<file path="src/rtl/muldiv_unit.sv">
// Multi-cycle multiply/divide unit owning the HI/LO pair.
// Shift-add multiply, restoring divide, one bit per cycle.
module muldiv_unit #(
  parameter int WIDTH = 32,
  parameter int CNT_W = 6
) (
  input  logic             Clk_in,
  input  logic             Rst_in,
  input  logic             Start_in,
  input  logic [5:0]       Funct_in,
  input  logic             Flush_in,
  input  logic [WIDTH-1:0] A_in,
  input  logic [WIDTH-1:0] B_in,
  output logic             Busy_out,
  output logic             Done_out,
  output logic             DivZero_out,
  output logic [WIDTH-1:0] Hi_out,
  output logic [WIDTH-1:0] Lo_out
);

  localparam logic [5:0] F_MTHI  = 6'h11;
  localparam logic [5:0] F_MTLO  = 6'h13;
  localparam logic [5:0] F_MULT  = 6'h18;
  localparam logic [5:0] F_MULTU = 6'h19;
  localparam logic [5:0] F_DIV   = 6'h1a;
  localparam logic [5:0] F_DIVU  = 6'h1b;

  typedef enum logic [1:0] {
    IDLE,
    RUN,
    FIX
  } state_t;

  state_t state, state_nx;

  logic [WIDTH-1:0]   hi, lo;
  logic [2*WIDTH-1:0] acc;
  logic [WIDTH-1:0]   mag;
  logic [WIDTH-1:0]   a_raw;
  logic [CNT_W-1:0]   cnt;
  logic               is_div;
  logic               neg_res;
  logic               neg_rem;
  logic               div_zero;
  logic               done;
  logic               divz;

  logic op_md, op_sgn, op_div, op_mthi, op_mtlo;

  always_comb begin
    op_md   = 1'b0;
    op_sgn  = 1'b0;
    op_div  = 1'b0;
    op_mthi = 1'b0;
    op_mtlo = 1'b0;
    unique case (Funct_in)
      F_MULT: begin
        op_md  = 1'b1;
        op_sgn = 1'b1;
      end
      F_MULTU: op_md = 1'b1;
      F_DIV: begin
        op_md  = 1'b1;
        op_sgn = 1'b1;
        op_div = 1'b1;
      end
      F_DIVU: begin
        op_md  = 1'b1;
        op_div = 1'b1;
      end
      F_MTHI: op_mthi = 1'b1;
      F_MTLO: op_mtlo = 1'b1;
      default: ;
    endcase
  end

  logic accept, start_md, start_mt, last, commit;

  assign accept   = (state == IDLE) && Start_in && !Flush_in;
  assign start_md = accept && op_md;
  assign start_mt = accept && (op_mthi || op_mtlo);
  assign last     = (cnt == CNT_W'(WIDTH - 1));
  assign commit   = (state == FIX) && !Flush_in;

  logic [WIDTH-1:0] a_abs, b_abs;

  assign a_abs = (op_sgn && A_in[WIDTH-1]) ? -A_in : A_in;
  assign b_abs = (op_sgn && B_in[WIDTH-1]) ? -B_in : B_in;

  always_comb begin
    state_nx = state;
    unique case (state)
      IDLE: if (start_md) state_nx = RUN;
      RUN: begin
        if (Flush_in) state_nx = IDLE;
        else if (last) state_nx = FIX;
      end
      FIX: state_nx = IDLE;
      default: state_nx = IDLE;
    endcase
  end

  always_ff @(posedge Clk_in or posedge Rst_in) begin
    if (Rst_in) state <= IDLE;
    else state <= state_nx;
  end

  logic [WIDTH:0]     mul_sum;
  logic [WIDTH:0]     div_try;
  logic               div_ok;
  logic [2*WIDTH-1:0] acc_step;

  always_comb begin
    mul_sum = {1'b0, acc[2*WIDTH-1:WIDTH]}
            + (acc[0] ? {1'b0, mag} : '0);
    div_try = acc[2*WIDTH-1:WIDTH-1] - {1'b0, mag};
    div_ok  = !div_try[WIDTH];
    if (is_div)
      acc_step = {div_ok ? div_try[WIDTH-1:0]
                         : acc[2*WIDTH-2:WIDTH-1],
                  acc[WIDTH-2:0], div_ok};
    else
      acc_step = {mul_sum, acc[WIDTH-1:1]};
  end

  logic [2*WIDTH-1:0] prod;
  logic [WIDTH-1:0]   quo, rem;
  logic [WIDTH-1:0]   hi_fix, lo_fix;

  always_comb begin
    prod = neg_res ? -acc : acc;
    quo  = neg_res ? -acc[WIDTH-1:0] : acc[WIDTH-1:0];
    rem  = neg_rem ? -acc[2*WIDTH-1:WIDTH]
                   : acc[2*WIDTH-1:WIDTH];
    hi_fix = prod[2*WIDTH-1:WIDTH];
    lo_fix = prod[WIDTH-1:0];
    if (is_div) begin
      hi_fix = div_zero ? a_raw : rem;
      lo_fix = div_zero ? '1 : quo;
    end
  end

  always_ff @(posedge Clk_in or posedge Rst_in) begin
    if (Rst_in) begin
      hi       <= '0;
      lo       <= '0;
      acc      <= '0;
      mag      <= '0;
      a_raw    <= '0;
      cnt      <= '0;
      is_div   <= 1'b0;
      neg_res  <= 1'b0;
      neg_rem  <= 1'b0;
      div_zero <= 1'b0;
      done     <= 1'b0;
      divz     <= 1'b0;
    end else begin
      done <= 1'b0;
      divz <= 1'b0;
      if (start_md) begin
        acc      <= {{WIDTH{1'b0}}, op_div ? a_abs : b_abs};
        mag      <= op_div ? b_abs : a_abs;
        is_div   <= op_div;
        neg_res  <= op_sgn && (A_in[WIDTH-1] ^ B_in[WIDTH-1]);
        neg_rem  <= op_sgn && A_in[WIDTH-1];
        div_zero <= op_div && (B_in == '0);
        a_raw    <= A_in;
        cnt      <= '0;
      end
      if (start_mt) begin
        if (op_mthi) hi <= A_in;
        else lo <= A_in;
        done <= 1'b1;
      end
      if (state == RUN) begin
        acc <= acc_step;
        cnt <= cnt + 1'b1;
      end
      if (commit) begin
        hi   <= hi_fix;
        lo   <= lo_fix;
        done <= 1'b1;
        divz <= is_div && div_zero;
      end
    end
  end

  assign Busy_out    = (state != IDLE);
  assign Done_out    = done;
  assign DivZero_out = divz;
  assign Hi_out      = hi;
  assign Lo_out      = lo;

endmodule

</file>
<file path="config.mk">
export PLATFORM = asap7
export DESIGN_NAME = muldiv_unit
export DESIGN_NICKNAME = d
export VERILOG_FILES = /design/src/rtl/muldiv_unit.sv
export SDC_FILE = /design/constraint.sdc
export NUM_CORES = 1
export LEC_CHECK = 0
export ABC_AREA = 1
export BUFFER_PORTS_ARGS = -buffer_cell BUFx3_ASAP7_75t_R
export CAP_MARGIN = 20
export CORE_MARGIN = 1.5
export CORE_UTILIZATION = 44
export CORNER = TC
export CTS_CLUSTER_SIZE = 40
export DETAILED_ROUTE_END_ITERATION = 10
export PLACE_DENSITY = 0.64
export SLEW_MARGIN = 20
export SYNTH_ARGS = -nofsm -noshare
export SYNTH_HDL_FRONTEND = slang
export SYNTH_SLANG_ARGS = --single-unit
</file>
<file path="constraint.sdc">
# times in ps, capacitances in fF
create_clock -name Clk_in -period 1673 [get_ports Clk_in]
set_clock_uncertainty 10 [all_clocks]
set_input_delay 167.3 -clock Clk_in [delete_from_list [all_inputs] [get_ports Clk_in]]
set_output_delay 167.3 -clock Clk_in [all_outputs]
set_load 1 [all_outputs]
</file>
<file path="asap7_excerpts/config.mk">
# Some lines of asap7/config.mk
# The design's config.mk overrides what is set with ?=.
export DONT_USE_CELLS          = *x1p*_ASAP7* *xp*_ASAP7*
export DONT_USE_CELLS          += SDF* ICG*
export IO_PLACER_H             ?= M4
export IO_PLACER_V             ?= M5
export MIN_ROUTING_LAYER       ?= M2
export MIN_CLK_ROUTING_LAYER   ?= M4
export MAX_ROUTING_LAYER       ?= M7
</file>
<file path="asap7_excerpts/tech.lef">
# Some lines of asap7/lef/asap7_tech_1x_201209.lef
LAYER M1
  TYPE ROUTING ;
  DIRECTION VERTICAL ;
  PITCH 0.036 ;
  WIDTH 0.018 ;
END M1
LAYER M2
  TYPE ROUTING ;
  DIRECTION HORIZONTAL ;
  WIDTH 0.018 ;
  PITCH 0.045 0.036 ;
END M2
LAYER M3
  TYPE ROUTING ;
  DIRECTION VERTICAL ;
  PITCH 0.036 ;
  WIDTH 0.018 ;
END M3
LAYER M4
  TYPE ROUTING ;
  DIRECTION HORIZONTAL ;
  PITCH 0.048 ;
  WIDTH 0.024 ;
END M4
LAYER M5
  TYPE ROUTING ;
  DIRECTION VERTICAL ;
  PITCH 0.048 ;
  WIDTH 0.024 ;
END M5
LAYER M6
  TYPE ROUTING ;
  DIRECTION HORIZONTAL ;
  PITCH 0.064 ;
  WIDTH 0.032 ;
END M6
LAYER M7
  TYPE ROUTING ;
  DIRECTION VERTICAL ;
  PITCH 0.064 ;
  WIDTH 0.032 ;
  TYPE ROUTING ;
  DIRECTION VERTICAL ;
END M7
# Some lines of asap7/lef/asap7sc7p5t_28_R_1x_220121a.lef
SITE asap7sc7p5t
  CLASS CORE ;
  SIZE 0.054 BY 0.270 ;
END asap7sc7p5t
</file>
<file path="asap7_excerpts/setRC.tcl">
# Some lines of asap7/setRC.tcl
# kohm/um and fF/um, for estimates until the routed wires are extracted.
set_layer_rc -layer M2 -resistance 4.62311E-02 -capacitance 1.84542E-01
set_layer_rc -layer M3 -resistance 3.63251E-02 -capacitance 1.53955E-01
set_layer_rc -layer M4 -resistance 2.03083E-02 -capacitance 1.89434E-01
set_layer_rc -layer M5 -resistance 1.93005E-02 -capacitance 1.71593E-01
set_layer_rc -layer M6 -resistance 1.18619E-02 -capacitance 1.76146E-01
set_layer_rc -layer M7 -resistance 1.25311E-02 -capacitance 1.47030E-01
set_wire_rc -signal -resistance 3.23151E-02 -capacitance 1.73323E-01
set_wire_rc -clock -resistance 5.13971E-02 -capacitance 1.44549E-01
</file>
<file path="asap7_excerpts/cells.lib">
/* Excerpt of the cell library that the flow read, with its values unchanged. It holds, for a
   selection of cell families, the type with the most instances after synthesis (run 1). It also
   covers part of the worst setup path after layout (run 1). Some of that path's arcs have their
   delay table, with only the index points near the path's slews and loads. Of an arc's conditions,
   only those that set its delay on the path are kept. Units and nominal conditions, the same in
   each file, are given once. Everything else is left out. */
/* asap7/lib/NLDM/asap7sc7p5t_AO_RVT_TT_nldm_211120.lib.gz */
library (asap7sc7p5t_AO_RVT_TT_nldm_211120) {
  delay_model : table_lookup;
  capacitive_load_unit (1,ff);
  leakage_power_unit : "1pW";
  time_unit : "1ps";
  voltage_unit : "1V";
  input_threshold_pct_fall : 50;
  input_threshold_pct_rise : 50;
  nom_temperature : 25;
  nom_voltage : 0.7;
  output_threshold_pct_fall : 50;
  output_threshold_pct_rise : 50;
  slew_lower_threshold_pct_fall : 10;
  slew_lower_threshold_pct_rise : 10;
  slew_upper_threshold_pct_fall : 90;
  slew_upper_threshold_pct_rise : 90;
  operating_conditions (PVT_0P7V_25C) {
    process : 1;
    temperature : 25;
    voltage : 0.7;
  }
  lu_table_template (delay_template_7x7_x1) {
    variable_1 : input_net_transition;
    variable_2 : total_output_net_capacitance;
  }
  cell (AO21x1_ASAP7_75t_R) {
    area : 0.08748;
    leakage_power () {
      value : 121.333;
    }
    pin (Y) {
      direction : output;
      function : "(A1 * A2) + (B)";
    }
    pin (A1) {
      direction : input;
      capacitance : 0.556025;
    }
    pin (A2) {
      direction : input;
      capacitance : 0.57002;
    }
    pin (B) {
      direction : input;
      capacitance : 0.570737;
    }
  }
  cell (AOI21x1_ASAP7_75t_R) {
    area : 0.11664;
    pin (Y) {
      direction : output;
      function : "(!A1 * !B) + (!A2 * !B)";
      timing () {
        related_pin : "A2";
        timing_sense : negative_unate;
        timing_type : combinational;
        cell_rise (delay_template_7x7_x1) {
          index_1 ("10, 20, 40");
          index_2 ("0.72, 1.44");
          values ( \
            "11.6247, 14.4887", \
            "14.1163, 17.1697", \
            "17.6764, 21.3561" \
          );
        }
      }
    }
    pin (A1) {
      direction : input;
      capacitance : 1.11252;
    }
    pin (A2) {
      direction : input;
      capacitance : 0.963289;
    }
    pin (B) {
      direction : input;
      capacitance : 1.13437;
    }
  }
}
/* asap7/lib/NLDM/asap7sc7p5t_INVBUF_RVT_TT_nldm_220122.lib.gz */
library (asap7sc7p5t_INVBUF_RVT_TT_nldm_211120) {
  lu_table_template (delay_template_7x7_x1) {
    variable_1 : input_net_transition;
    variable_2 : total_output_net_capacitance;
  }
  cell (BUFx3_ASAP7_75t_R) {
    area : 0.08748;
    pin (Y) {
      direction : output;
      function : "A";
      timing () {
        related_pin : "A";
        timing_sense : positive_unate;
        timing_type : combinational;
        cell_fall (delay_template_7x7_x1) {
          index_1 ("5, 10");
          index_2 ("1.44, 2.88, 5.76");
          values ( \
            "16.6395, 18.8667, 22.6254", \
            "18.3329, 20.5664, 24.3236" \
          );
        }
      }
    }
    pin (A) {
      direction : input;
      capacitance : 0.62959;
    }
  }
  cell (INVx1_ASAP7_75t_R) {
    area : 0.04374;
    leakage_power () {
      value : 51.1588;
    }
    pin (Y) {
      direction : output;
      function : "!A";
      timing () {
        related_pin : "A";
        timing_sense : negative_unate;
        timing_type : combinational;
        cell_rise (delay_template_7x7_x1) {
          index_1 ("5, 10, 20");
          index_2 ("0.72, 1.44, 2.88");
          values ( \
            "6.90715, 9.84125, 15.5755", \
            "8.69936, 11.6159, 17.3129", \
            "11.5932, 15.2686, 21.1646" \
          );
        }
      }
    }
    pin (A) {
      direction : input;
      capacitance : 0.619928;
    }
  }
}
/* asap7/lib/NLDM/asap7sc7p5t_OA_RVT_TT_nldm_211120.lib.gz */
library (asap7sc7p5t_OA_RVT_TT_nldm_211120) {
  cell (OAI21x1_ASAP7_75t_R) {
    area : 0.11664;
    leakage_power () {
      value : 140.085;
    }
    pin (Y) {
      direction : output;
      function : "(!A1 * !A2) + (!B)";
    }
    pin (A1) {
      direction : input;
      capacitance : 1.1124;
    }
    pin (A2) {
      direction : input;
      capacitance : 0.952497;
    }
    pin (B) {
      direction : input;
      capacitance : 1.25069;
    }
  }
}
/* asap7/lib/NLDM/asap7sc7p5t_SIMPLE_RVT_TT_nldm_211120.lib.gz */
library (asap7sc7p5t_SIMPLE_RVT_TT_nldm_211120) {
  lu_table_template (delay_template_7x7_x1) {
    variable_1 : input_net_transition;
    variable_2 : total_output_net_capacitance;
  }
  cell (NAND2x1_ASAP7_75t_R) {
    area : 0.08748;
    leakage_power () {
      value : 91.2355;
    }
    pin (Y) {
      direction : output;
      function : "(!A) + (!B)";
    }
    pin (A) {
      direction : input;
      capacitance : 0.990183;
    }
    pin (B) {
      direction : input;
      capacitance : 0.990331;
    }
  }
  cell (NAND2x2_ASAP7_75t_R) {
    area : 0.1458;
    pin (Y) {
      direction : output;
      function : "(!A) + (!B)";
      timing () {
        related_pin : "B";
        timing_sense : negative_unate;
        timing_type : combinational;
        cell_fall (delay_template_7x7_x1) {
          index_1 ("160, 320");
          index_2 ("2.88, 5.76, 11.52");
          values ( \
            "26.8865, 38.7054, 56.6255", \
            "32.0302, 47.9906, 72.6383" \
          );
        }
      }
    }
    pin (A) {
      direction : input;
      capacitance : 1.92205;
    }
    pin (B) {
      direction : input;
      capacitance : 2.03952;
    }
  }
  cell (NOR2x1_ASAP7_75t_R) {
    area : 0.08748;
    leakage_power () {
      value : 82.0628;
    }
    pin (Y) {
      direction : output;
      function : "(!A * !B)";
      timing () {
        related_pin : "B";
        timing_sense : negative_unate;
        timing_type : combinational;
        cell_rise (delay_template_7x7_x1) {
          index_1 ("20, 40, 80, 160, 320");
          index_2 ("0.72, 1.44, 2.88, 5.76, 11.52, 23.04");
          values ( \
            "12.2779, 15.8252, 21.623, 32.8967, 55.2697, 99.886", \
            "15.6756, 20.4139, 27.8606, 39.4473, 61.8779, 106.531", \
            "19.9003, 26.358, 36.3008, 51.8688, 75.5422, 120.47", \
            "25.2662, 33.8815, 47.4124, 68.0857, 99.8104, 147.629", \
            "31.9081, 43.0836, 61.2083, 89.1961, 132.093, 195.567" \
          );
        }
      }
    }
    pin (A) {
      direction : input;
      capacitance : 1.00136;
    }
    pin (B) {
      direction : input;
      capacitance : 1.01718;
    }
  }
  cell (XNOR2x2_ASAP7_75t_R) {
    area : 0.16038;
    pin (Y) {
      direction : output;
      function : "(A * B) + (!A * !B)";
      timing () {
        related_pin : "B";
        timing_sense : negative_unate;
        timing_type : combinational;
        when : "!A";
        cell_fall (delay_template_7x7_x1) {
          index_1 ("5, 10, 20");
          index_2 ("1.44, 2.88");
          values ( \
            "34.1295, 37.7838", \
            "35.6131, 39.2336", \
            "38.2382, 41.883" \
          );
        }
      }
    }
    pin (A) {
      direction : input;
      capacitance : 0.972655;
    }
    pin (B) {
      direction : input;
      capacitance : 0.940348;
    }
  }
}
</file>
The excerpt's cells in the synthesized netlist (run 1)
instances and area
  cell type                      number  area of all instances (um^2)
  INVx1                          393     17.190
  NOR2x1                         374     32.718
  NAND2x1                        361     31.580
  AO21x1                         302     26.419
  OAI21x1                        262     30.560
  AOI21x1                        255     29.743
  BUFx3                          29      2.537
  XNOR2x2                        26      4.170
  NAND2x2                        17      2.479
  types not in the excerpt (35)  1,168   185.618
  total                          3,187   363.013

Slew, load and delay along the final worst setup path (run 1)
Loads are pin plus wire capacitance. Wire resistance can move a delay away from a plain table lookup.

start of the path
  path type = input port to flip-flop
  input arrival = 167.3 ps

arc by arc
  cell type  pins   transitions  wire delay to the input (ps)  input transition (ps)  fanout  load capacitance (fF)  cell delay (ps)  arrival at the output (ps)
  BUFx3      A->Y   fall->fall   0.1                           0.2                    2       1.25                   14.7             182.1
  INVx1      A->Y   fall->rise   0.1                           7.6                    2       1.45                   10.7             192.9
  AND4x1     A->Y   rise->rise   0.1                           15.6                   20      17.58                  95.9             288.9
  NAND2x2    B->Y   rise->fall   6.2                           170.9                  10      10.27                  52.5             347.7
  NOR2x1     B->Y   fall->rise   2.6                           75.7                   15      17.18                  91.9             442.2
  INVx2      A->Y   rise->fall   8.7                           169.1                  15      16.80                  75.6             526.5
  NOR2x1     B->Y   fall->rise   4.0                           101.9                  2       1.67                   30.1             560.6
  AO21x1     B->Y   rise->rise   0.1                           38.2                   1       1.08                   23.8             584.5
  XNOR2x2    B->Y   rise->fall   0.1                           17.1                   2       2.25                   39.5             624.1
  AOI21x1    A2->Y  fall->rise   0.2                           14.9                   1       1.06                   14.2             638.4
  NAND2x1    B->Y   rise->fall   0.1                           37.3                   1       1.15                   14.8             653.3
  AOI22x1    A1->Y  fall->rise   0.1                           17.1                   1       0.63                   15.4             668.8

at the end point
  data arrival time = 668.9 ps
  data required time = 1,726.5 ps
  path slack = 1,057.6 ps

==> metrics, run 1 <==
switching share of power=52.95%; top_reg_cell synth=DFFASRHQNx1; Detailed Place HPWL=9100 um; CP arrival=669 ps; I/O pin total=141; H-Tree Depth=1; Int Power=0.0005727 W; RSZ-0062 raised after global routing=no; library cells used by synthesis=44; mapped cell area=363.0 um2; R2R depth=14; min cycle time layout=615.4 ps; wire length on M3=5459 um; worst skew pair latency=92 ps; Worst setup SP type=input port; TritonCTS clock tree=built; clock-pin slew on the worst setup and hold paths=16 ps; leakage=297.0 nW; register bit total from synthesis=206; std cell rows=105; Worst Setup End Kind=flip-flop; final wirelength=11370 um; pwr/cell area=3163 nW/um2; die area=1006 um2; drt via density=8.035; Die Ht=31.72 um; commonest non-fill, non-tap cells in the layout=389 x INVx1, 374 x NOR2x1, 361 x NAND2x1, 302 x AO21x1, 262 x OAI21x1; commonest non-fill, non-tap cell in the layout=INVx1; area share of fa/ha/maj cells after synthesis=0.1125%; DIE WIDTH=31.72 um; Peak VDD IR=1.618 mV; final setup violating endpoints=0; xor/xnor share of the synthesized area=8.366%; post-synthesis sequential area ratio=21.51%; grt ovf=0; post-synthesis average cell area=0.1139 um2; largest family of logic cells by synthesized area=compound AO/OA/AOI/OAI gates; Logic pwr share=68.1%; yosys warns=1; wl on M2=4166 um; Post-CTS Setup Bufs=0; Hold-fix buffers, CTS=0; MaxCap Viol Count=0; Post-DRT Antenna Nets=0; P&R area growth vs syn=6.069%; # nets final=3474; fmax=1.625 GHz; Highest Signal Layer=M6; All-Layer GR Usage=13.15%; vias after detailed routing=29480; CP Class=input port to flip-flop; pins over their slew limit=0; run status=completed; CP max FO=20; compound-cell area share of the yosys netlist=31.95%; core box area=812.9 um2; Final Util=47.37%; Syn Inst Count=3187; Hold Vio Cnt, Final=0; net switching power=0.0006449 W; DRT iter0 DRCs=671; FFs w/ async S/R, synth=100.0%; setup TNS=0 ps; share of cells above drive strength 1=22.55%; Initial Utilization=44.66%; CTS Buffer Depth=3; Final Cycle Share=36.78%; Clock power frac=10.2%; IO Port Bufs=140; M4 WL post-DR=1396 um; Rel. slew slack=20.90%; 1st-pass router iterations=4; worst slew pin tran=253.1 ps; simple-gate share of the synthesized area=28.49%; cts bufs inserted=14; clock root cell=BUFx8; Ant. Diodes=0; largest net degree at the start of global routing=86; vias in the first global route=24980; Remaining DRCs=0; routed length per instance=3.098 um; gp weighted congestion=0.6443; Clock Sinks=206; first-pass GRT wire length=16100 um; post-cts resize count=0; WP data required=1727 ps; register share of total power=21.7%; Worst Hold Depth=1; Worst Hold Class=flip-flop to flip-flop
==> power groups by stage <==
stage               combinational [W]  sequential (W)  clock (W)
finish                       0.000829        0.000264   0.000125
global route                 0.000862        0.000266   0.000129
CTS                          0.000822        0.000262   0.000124
detailed placement           0.000820        0.000265          0
global placement             0.000818        0.000265          0
floorplan                    0.000792        0.000205          0
==> registers in the layout, indices dropped and copies added, names as in the netlist <==
register / cells
DivZero_out: 1
neg_rem: 1
neg_res: 1
a_raw: 32
mag: 32
acc: 64
cnt: 6
Done_out: 1
Hi_out: 32
state: 2
Lo_out: 32
div_zero: 1
is_div: 1
==> per-layer routing <==
| metal | up-vias | global-route usage, % |
|---|---|---|
| M7 | - | 0 |
| M6 | 0 | 0 |
| M5 | 4 | 2.521 |
| M4 | 228 | 4.161 |
| M3 | 2114 | 26.77 |
| M2 | 16560 | 30.47 |
| M1 | 10570 | - |
==> cell type report <==
cell class	count	area (um2)
clock buffers	20	5.059
tie cells	206	9.010
inverters	425	19.22
clock inverters	4	0.6415
multi-input cells	2378	250.2
flip-flops and latches	206	78.09
well taps	263	7.669
repair buffers	167	15.19
fillers	4664	427.9
==> cell families (layout without fill, tap and decap cells) <==
logic type | after synthesis | in the layout
AND/OR/NAND/NOR | 1124 | 1124
AO/OA/AOI/OAI | 1063 | 1063
buffers and inverters | 602 | 616
flip-flops | 206 | 206
XOR/XNOR | 189 | 189
adder cells (fa/ha/maj) | 2 | 2
other | 1 | 206
==> worst paths after layout <==
path,from,endpoint,slack (ps)
worst max register to register,acc[0]$_DFFE_PP0P_,acc[57]$_DFFE_PP0P_,1077
worst max-delay path,Funct_in[5],acc[10]$_DFFE_PP0P_,1058
max in group asynchronous,Rst_in,acc[44]$_DFFE_PP0P_,1368
worst min-delay path,Lo_out[9]$_DFFE_PP0P_,Lo_out[9]$_DFFE_PP0P_,49
worst min register to register,Lo_out[9]$_DFFE_PP0P_,Lo_out[9]$_DFFE_PP0P_,49
min in group asynchronous,Rst_in,Lo_out[15]$_DFFE_PP0P_,87
==> cells in the mapped netlist, types with 3 or more instances <==
master | number | share of area (%)
AO22x1 | 3 | 0.11
NOR2x1 | 374 | 9.0
OAI21x1 | 262 | 8.4
BUFx3 | 29 | 0.70
AO32x1 | 3 | 0.096
BUFx2 | 113 | 2.3
BUFx6f | 17 | 0.68
OA22x2 | 15 | 0.60
OA211x2 | 5 | 0.16
AO221x1 | 15 | 0.60
INVx1 | 393 | 4.7
XOR2x2 | 159 | 7.0
XNOR2x2 | 26 | 1.1
DFFASRHQNx1 | 206 | 22
AO21x1 | 302 | 7.3
AND2x2 | 156 | 3.8
OR4x1 | 5 | 0.14
NAND2x1 | 361 | 8.7
AOI22x1 | 46 | 1.8
AND3x1 | 87 | 2.1
INVx2 | 30 | 0.48
NAND3x1 | 30 | 1.3
AOI21x1 | 255 | 8.2
XNOR2x1 | 3 | 0.14
NOR3x1 | 11 | 0.49
AND4x1 | 15 | 0.42
NAND2x2 | 17 | 0.68
BUFx4f | 12 | 0.39
OA21x2 | 145 | 4.1
OR2x2 | 5 | 0.12
OR3x1 | 48 | 1.2
NOR2x2 | 13 | 0.52
AOI211x1 | 10 | 0.48
==> worst max-delay path, stage by stage <==
cell and delay (ps):
BUFx3 15, INVx1 11, AND4x1 96, NAND2x2 53, NOR2x1 92, INVx2 76
NOR2x1 30, AO21x1 24, XNOR2x2 39, AOI21x1 14, NAND2x1 15, AOI22x1 15
==> through the flow <==
stage / std cells / instance area, um2 / hold WS, ps / worst slack (ps) / total power [W]
2_1_floorplan: 3392 / 372.0 / 46.38 / 930.6 / 0.0009969
3_3_place_gp: 3642 / 378.6 / 48.08 / 994.0 / 0.001083
3_5_place_dp: 3644 / 378.9 / 48.03 / 989.3 / 0.001085
4_1_cts: 3668 / 384.6 / 48.86 / 1074 / 0.001209
5_1_grt: 3669 / 385.0 / 49.82 / 1051 / 0.001257
6_report: 3669 / 385.0 / 48.72 / 1058 / 0.001218
Note: power is estimated with default switching activity, not from simulation.
==> run 2, diff against run 1 <==
- ABC_AREA: 1 -> 0
- PLACE_DENSITY: 0.64 -> 0.66
- clock period: 1673 -> 510 ps (I/O delays scaled with it)
==> run 2 against run 1 <==
Effect of this change: combinational power rose to 3.0 times the previous value; highest routed layer is now M7; power grew to 3.0 times the previous value; cell area is 8.5% lower; sequential power rose to 2.7 times the previous value; sequential share of layout area rose by 1.9 points; routed wire length fell by 12%.
==> metrics, run 2 <==
run status=completed; Post-CTS Setup Bufs=0 (unchanged); core box area=707.3 um2 (-13%); Logic pwr share=69.1% (+1.0 points); Largest register FFs=64 (unchanged); commonest non-fill, non-tap cells in the layout=292 x AO21x1, 277 x BUFx3, 232 x XNOR2x2, 206 x DFFASRHQNx1, 206 x TIEHIx1; Peak VDD IR=4.924 mV (+200%); worst skew pair latency=85 ps (-7 ps); cts bufs inserted=15 (+1); Worst Setup End Kind=flip-flop; Post-synth top cells=292 x AO21x1, 232 x XNOR2x2, 214 x BUFx2; final wirelength=10050 um (-12%); Synth top area share=24.77% (+3.3 points); routed length per instance=3.197 um (+3.2%); slowest stage delay, CP=94 ps (-2 ps); M4 WL post-DR=1380 um (-1.1%); Die Ht=29.77 um (-6.2%); pins over their slew limit=0 (unchanged); die area=886.1 um2 (-12%); Fin Hold WS=4.903 ps (-43.82 ps); DIE WIDTH=29.77 um (-6.2%); Final Cell Area=352.4 um2 (-8.5%); placed cell areas=342.6 um2 (-9.6%); net switching power=0.001561 W (+140%); gp weighted congestion=0.6506 (+0.98%); WP data required=579 ps (-1147 ps); CP max FO=29 (+45%); library cells used by synthesis=40 (-9.1%); clock root cell=BUFx8; grt ovf=0 (unchanged); Highest Signal Layer=M7; sequence of cells on the critical path=INVx1, AND2x2, OA211x2, OAI21x1, AO31x2, AND4x1, NOR3x1, BUFx6f, OR3x1, AO21x1, AO32x1; Synth area leader=DFFASRHQNx1; register bit total from synthesis=206 (unchanged); leakage=300.0 nW (+1.0%); fmax=1.962 GHz; commonest non-fill, non-tap cell in the layout=AO21x1; All-Layer GR Usage=12.92% (-0.23 points); Hold-fix buffers, CTS=35 (+35); P&R area growth vs syn=11.78%; Int Power=0.002056 W (+260%); Rel. slew slack=23.15% (+2.3 points); MaxCap Viol Count=0 (unchanged); Final Util=49.82% (+2.5 points); share of cells above drive strength 1=41.56% (+19 points); worst slew pin tran=245.9 ps (-7.211 ps); TritonCTS clock tree=built; post-synthesis average cell area=0.1237 um2 (+8.6%); wl on M2=3272 um (-21%); Syn Inst Count=2548 (-20%); Post-DRT Antenna Nets=0 (unchanged); most common cell in the netlist=AO21x1; Clock power frac=11.6% (+1.4 points); switching share of power=43.15% (-9.8 points); R2R depth=11 (-3); vias after detailed routing=27270 (-7.5%); clock-pin slew on the worst setup and hold paths=17 ps (about the same); RSZ-0062 raised after global routing=no; post-synthesis sequential area ratio=24.77% (+3.3 points); FFs w/ async S/R, synth=100.0% (unchanged); min cycle time layout=509.8 ps; std cell rows=98 (-6.7%); top cells by area, synth=DFFASRHQNx1 25%, XNOR2x2 12%, AO21x1 8.1%, AND2x2 5.2%, OA21x2 5.0%; Hold Vio Cnt, Final=0 (unchanged); # nets final=2965 (-15%); drt via density=8.678 (+8.0%); register share of total power=19.3% (-2.4 points); Ant. Diodes=0 (unchanged); Place WS=14.46 ps (-974.8 ps); largest net degree at the start of global routing=99 (+15%); Remaining DRCs=0 (unchanged); vias in the first global route=23370 (-6.4%); final setup violating endpoints=0 (unchanged); register bank with the most flops=acc; top_reg_cell synth=DFFASRHQNx1; Detailed Place HPWL=7807 um (-14%); I/O pin total=141 (unchanged); final worst slack=0.2105 ps (-1057 ps); Clock Sinks=206 (unchanged); Initial Utilization=44.57% (-0.082 points); CP arrival=579 ps (-90 ps); yosys warns=1 (unchanged); IO Port Bufs=140 (unchanged); Worst setup SP type=flip-flop; setup TNS=0 ps (unchanged); DRT iter0 DRCs=779 (+16%); first-pass GRT wire length=14390 um (-11%); Final Cycle Share=99.96%; 1st-pass router iterations=4 (unchanged); wire length on M3=4940 um (-9.5%); mapped cell area=315.3 um2 (-13%); CP Class=flip-flop to flip-flop; slowest CP cell=DFFASRHQNx1; H-Tree Depth=1 (unchanged); CTS Buffer Depth=3 (unchanged); post-cts resize count=0 (unchanged); Worst Hold Class=input port to asynchronous set/reset pin; pwr/cell area=10270 nW/um2 (+220%)
==> run 2: logic make-up (layout without fill, tap and decap cells) <==
group	after synthesis	in the layout	synth area share [%]
AOI/OAI and AO/OA	871	871	30.77
xor gates and xnor gates	251	251	12.78
adders and majority gates	43	43	1.836
buffers and inverters	404	548	7.654
DFF	206	206	24.77
other	1	206	0.01387
and+or+nand+nor	772	772	22.18
==> run 2: cell type report <==
| cell class | count | area [um2] |
|---|---|---|
| clock inverter | 3 | 0.5395 |
| multi-input combinational | 1937 | 213.0 |
| clock buffer | 22 | 5.453 |
| tie | 206 | 9.010 |
| inverter | 185 | 8.165 |
| timing repair buffer | 338 | 30.97 |
| sequential | 206 | 78.09 |
| fill | 3626 | 354.9 |
| tap | 246 | 7.173 |
==> run 2: worst paths after layout <==
| check | start | endpoint | slack (ps) |
|---|---|---|---|
| max | acc[34]$_DFFE_PP0P_ | acc[45]$_DFFE_PP0P_ | 0.2 |
| min | Rst_in | Lo_out[9]$_DFFE_PP0P_ | 5 |
| max reg2reg | acc[34]$_DFFE_PP0P_ | acc[45]$_DFFE_PP0P_ | 0.2 |
| min reg2reg | Lo_out[21]$_DFFE_PP0P_ | Lo_out[21]$_DFFE_PP0P_ | 47 |
| max in group asynchronous | Rst_in | a_raw[5]$_DFFE_PP0P_ | 279 |
| min in group Clk_in | A_in[2] | a_raw[2]$_DFFE_PP0P_ | 6 |
==> run 2: worst max-delay path, delay by kind of cell, from the launching register on <==
family	cells	cell delay [ps]
AO/OA/AOI/OAI	5	138
buffers and inverters	2	82
flip-flops	1	94
AND/OR/NAND/NOR	4	148
==> run 2: stage by stage <==
step	total power, W	std cells
final	0.003618	3143
after global routing	0.003706	3143
after CTS	0.003579	3136
after detailed placement	0.003155	3076
after global placement	0.003140	3076
after floorplan	0.002753	2753
==> run 2: power groups by stage <==
stage | clock, W | combinational, W | sequential (W)
after floorplan | 0 | 0.00210 | 0.000656
after global placement | 0 | 0.00244 | 0.000704
after detailed placement | 0 | 0.00245 | 0.000706
after CTS | 0.000420 | 0.00246 | 0.000697
after global routing | 0.000434 | 0.00257 | 0.000705
final | 0.000418 | 0.00250 | 0.000700
==> run 2: metal layers <==
layer	up-vias	GRT usage, %
M7	-	0.2186
M6	4	0
M5	8	3.294
M4	305	4.153
M3	2319	26.76
M2	15190	28.57
M1	9453	-
==> run 3, diff against run 2 <==
- CORE_UTILIZATION: 44 -> 40
- PLACE_DENSITY: 0.66 -> 0.62
==> run 3 against run 2 <==
Effect of this change: flip-flop and latch count did not move; cell area barely moved; routed wire length up 1.8%; register-to-register slack better by 5 ps; fmax increased by 1.1%; final cell count grew 0.67%; non-clock buffer count increased by 8; sequential power is 0.6% lower; combinational power is essentially flat; critical path depth is 1 higher.
==> metrics, run 3 (same netlist as run 2, synthesis figures left out) <==
vias in the first global route=23180 (-0.79%); routed length per instance=3.233 um (+1.1%); largest net degree at the start of global routing=113 (+14%); WP data required=565 ps (-14 ps); RSZ-0062 raised after global routing=no; commonest non-fill, non-tap cell in the layout=AO21x1; I/O pin total=141 (unchanged); DRT iter0 DRCs=676 (-13%); gp weighted congestion=0.6415 (-1.4%); commonest non-fill, non-tap cells in the layout=292 x AO21x1, 282 x BUFx3, 232 x XNOR2x2, 206 x DFFASRHQNx1, 206 x TIEHIx1; 1st-pass router iterations=4 (unchanged); fmax=1.983 GHz (+1.1%); min-delay src=A_in[26]; vias after detailed routing=27120 (-0.57%); # nets final=2973 (+0.27%); Ant. Diodes=0 (unchanged); Peak VDD IR=3.684 mV (-25%); Detailed Place HPWL=7948 um (+1.8%); Worst Hold Class=input port to flip-flop; final worst slack=5.651 ps (+5.441 ps); grt ovf=0 (unchanged); share of cells above drive strength 1=41.74% (+0.18 points); Hold Vio Cnt, Final=0 (unchanged); reg-to-reg endpoint=acc[63]$_DFFE_PP0P_; clock root cell=BUFx8; Fin Hold WS=4.350 ps (-0.5532 ps); die area=965.6 um2 (+9.0%); placed cell areas=342.8 um2 (about the same); worst skew pair latency=90 ps (+4 ps); MaxCap Viol Count=0 (unchanged); Hold Path Sink=a_raw[26]$_DFFE_PP0P_; Worst Hold Depth=4; R2R setup slack=6 ps (+5 ps); Post-DRT Antenna Nets=0 (unchanged); CTS Buffer Depth=3 (unchanged); Place WS=12.33 ps (-2.133 ps); R2R depth=12 (+1); DIE WIDTH=31.07 um (+4.4%); Final Cell Area=352.1 um2 (about the same); drt via density=8.571 (-1.2%); pins over their slew limit=0 (unchanged); Die Ht=31.07 um (+4.4%); std cell rows=103 (+5.1%); Initial Utilization=40.45% (-4.1 points); Worst Setup End Kind=flip-flop; Remaining DRCs=0 (unchanged); TritonCTS clock tree=built; P&R area growth vs syn=11.69% (about the same); IO Port Bufs=140 (unchanged); Final Cycle Share=98.89% (-1.1 points); register bank with the most flops=acc; clock-pin slew on the worst setup and hold paths=17 ps (about the same); Largest register FFs=64 (unchanged); Pwr Total=0.003603 W (-0.40%); worst slew pin tran=234.2 ps (-11.75 ps); first-pass GRT wire length=14560 um (+1.2%); core box area=779.4 um2 (+10%); CP arrival=559 ps (-20 ps); All-Layer GR Usage=12.17% (-0.75 points); CP max FO=4 (-86%); leakage=298.8 nW (-0.41%); pwr/cell area=10230 nW/um2 (-0.32%); H-Tree Depth=1 (unchanged); Worst R2R Start=acc[0]$_DFFE_PP0P_; Worst setup SP type=flip-flop; CP Class=flip-flop to flip-flop; cts bufs inserted=15 (unchanged); Clock Sinks=206 (unchanged); setup TNS=0 ps (unchanged); run status=completed; Rel. slew slack=26.83% (+3.7 points); final setup violating endpoints=0 (unchanged); final wirelength=10230 um (+1.8%); min cycle time layout=504.3 ps (-5.441 ps)
==> run 3: routing by layer <==
metal | wire [um] | up-vias | track usage [%]
M7 | 0 | - | 0
M4 | 1277 | 220 | 3.409
M6 | 0 | 0 | 0
M5 | 388 | 0 | 2.568
M1 | - | 9471 | -
M3 | 5048 | 2266 | 25.38
M2 | 3514 | 15160 | 27.67
==> run 3: area by class of cell <==
class,instances,area [um2]
Timing Repair Buffer,346,30.81
Tap cell,258,7.523
Multi-Input combinational cell,1937,213.0
Clock inverter,8,0.8019
Tie cell,206,9.010
Sequential cell,206,78.09
Inverter,185,8.165
Fill cell,4033,427.3
Clock buffer,18,4.724
==> run 3: timing repair <==
action,CTS,global route
resized for setup,0,1
setup endpoints to repair,0,1
hold buffers,45,2
setup buffers,0,3
endpoints found under the hold margin,98,3
==> run 3: how the worst max path moves through the flow <==
stage / to / slack [ps] / start / cells past startpoint
global route: acc[63]$_DFFE_PP0P_ / 1 / acc[0]$_DFFE_PP0P_ / 12
global placement: acc[30]$_DFFE_PP0P_ / 17 / B_in[2] / 11
CTS: acc[63]$_DFFE_PP0P_ / 17 / acc[32]$_DFFE_PP0P_ / 11
finish: acc[63]$_DFFE_PP0P_ / 6 / acc[0]$_DFFE_PP0P_ / 12
floorplan: acc[53]$_DFFE_PP0P_ / -47 / acc[0]$_DFFE_PP0P_ / 18
detailed placement: acc[30]$_DFFE_PP0P_ / 12 / B_in[0] / 11
==> run 3: power by group <==
part           leakage (nW)  switching (W)  total [W]  internal (W)
Combinational           254        0.00123    0.00251       0.00127
Clock                  8.30       0.000199   0.000402      0.000203
Sequential             36.4       0.000138   0.000696      0.000558
==> run 3: critical path, stage by stage, from the launching register on <==
cell and delay (ps):
DFFASRHQNx1 74, BUFx3 29, OR3x1 37, FAx1 46
OA21x2 36, OA21x2 22, AOI21x1 18, OA211x2 46
OR4x1 45, NAND2x1 27, AO21x1 31, AND4x1 35
OA22x2 24
==> run 3: through the flow <==
step                      util (%)  std cells
final                        45.18       3164
after global routing         45.18       3164
after CTS                    45.11       3159
after detailed placement     43.98       3088
after global placement       43.98       3088
after floorplan                  -       2753
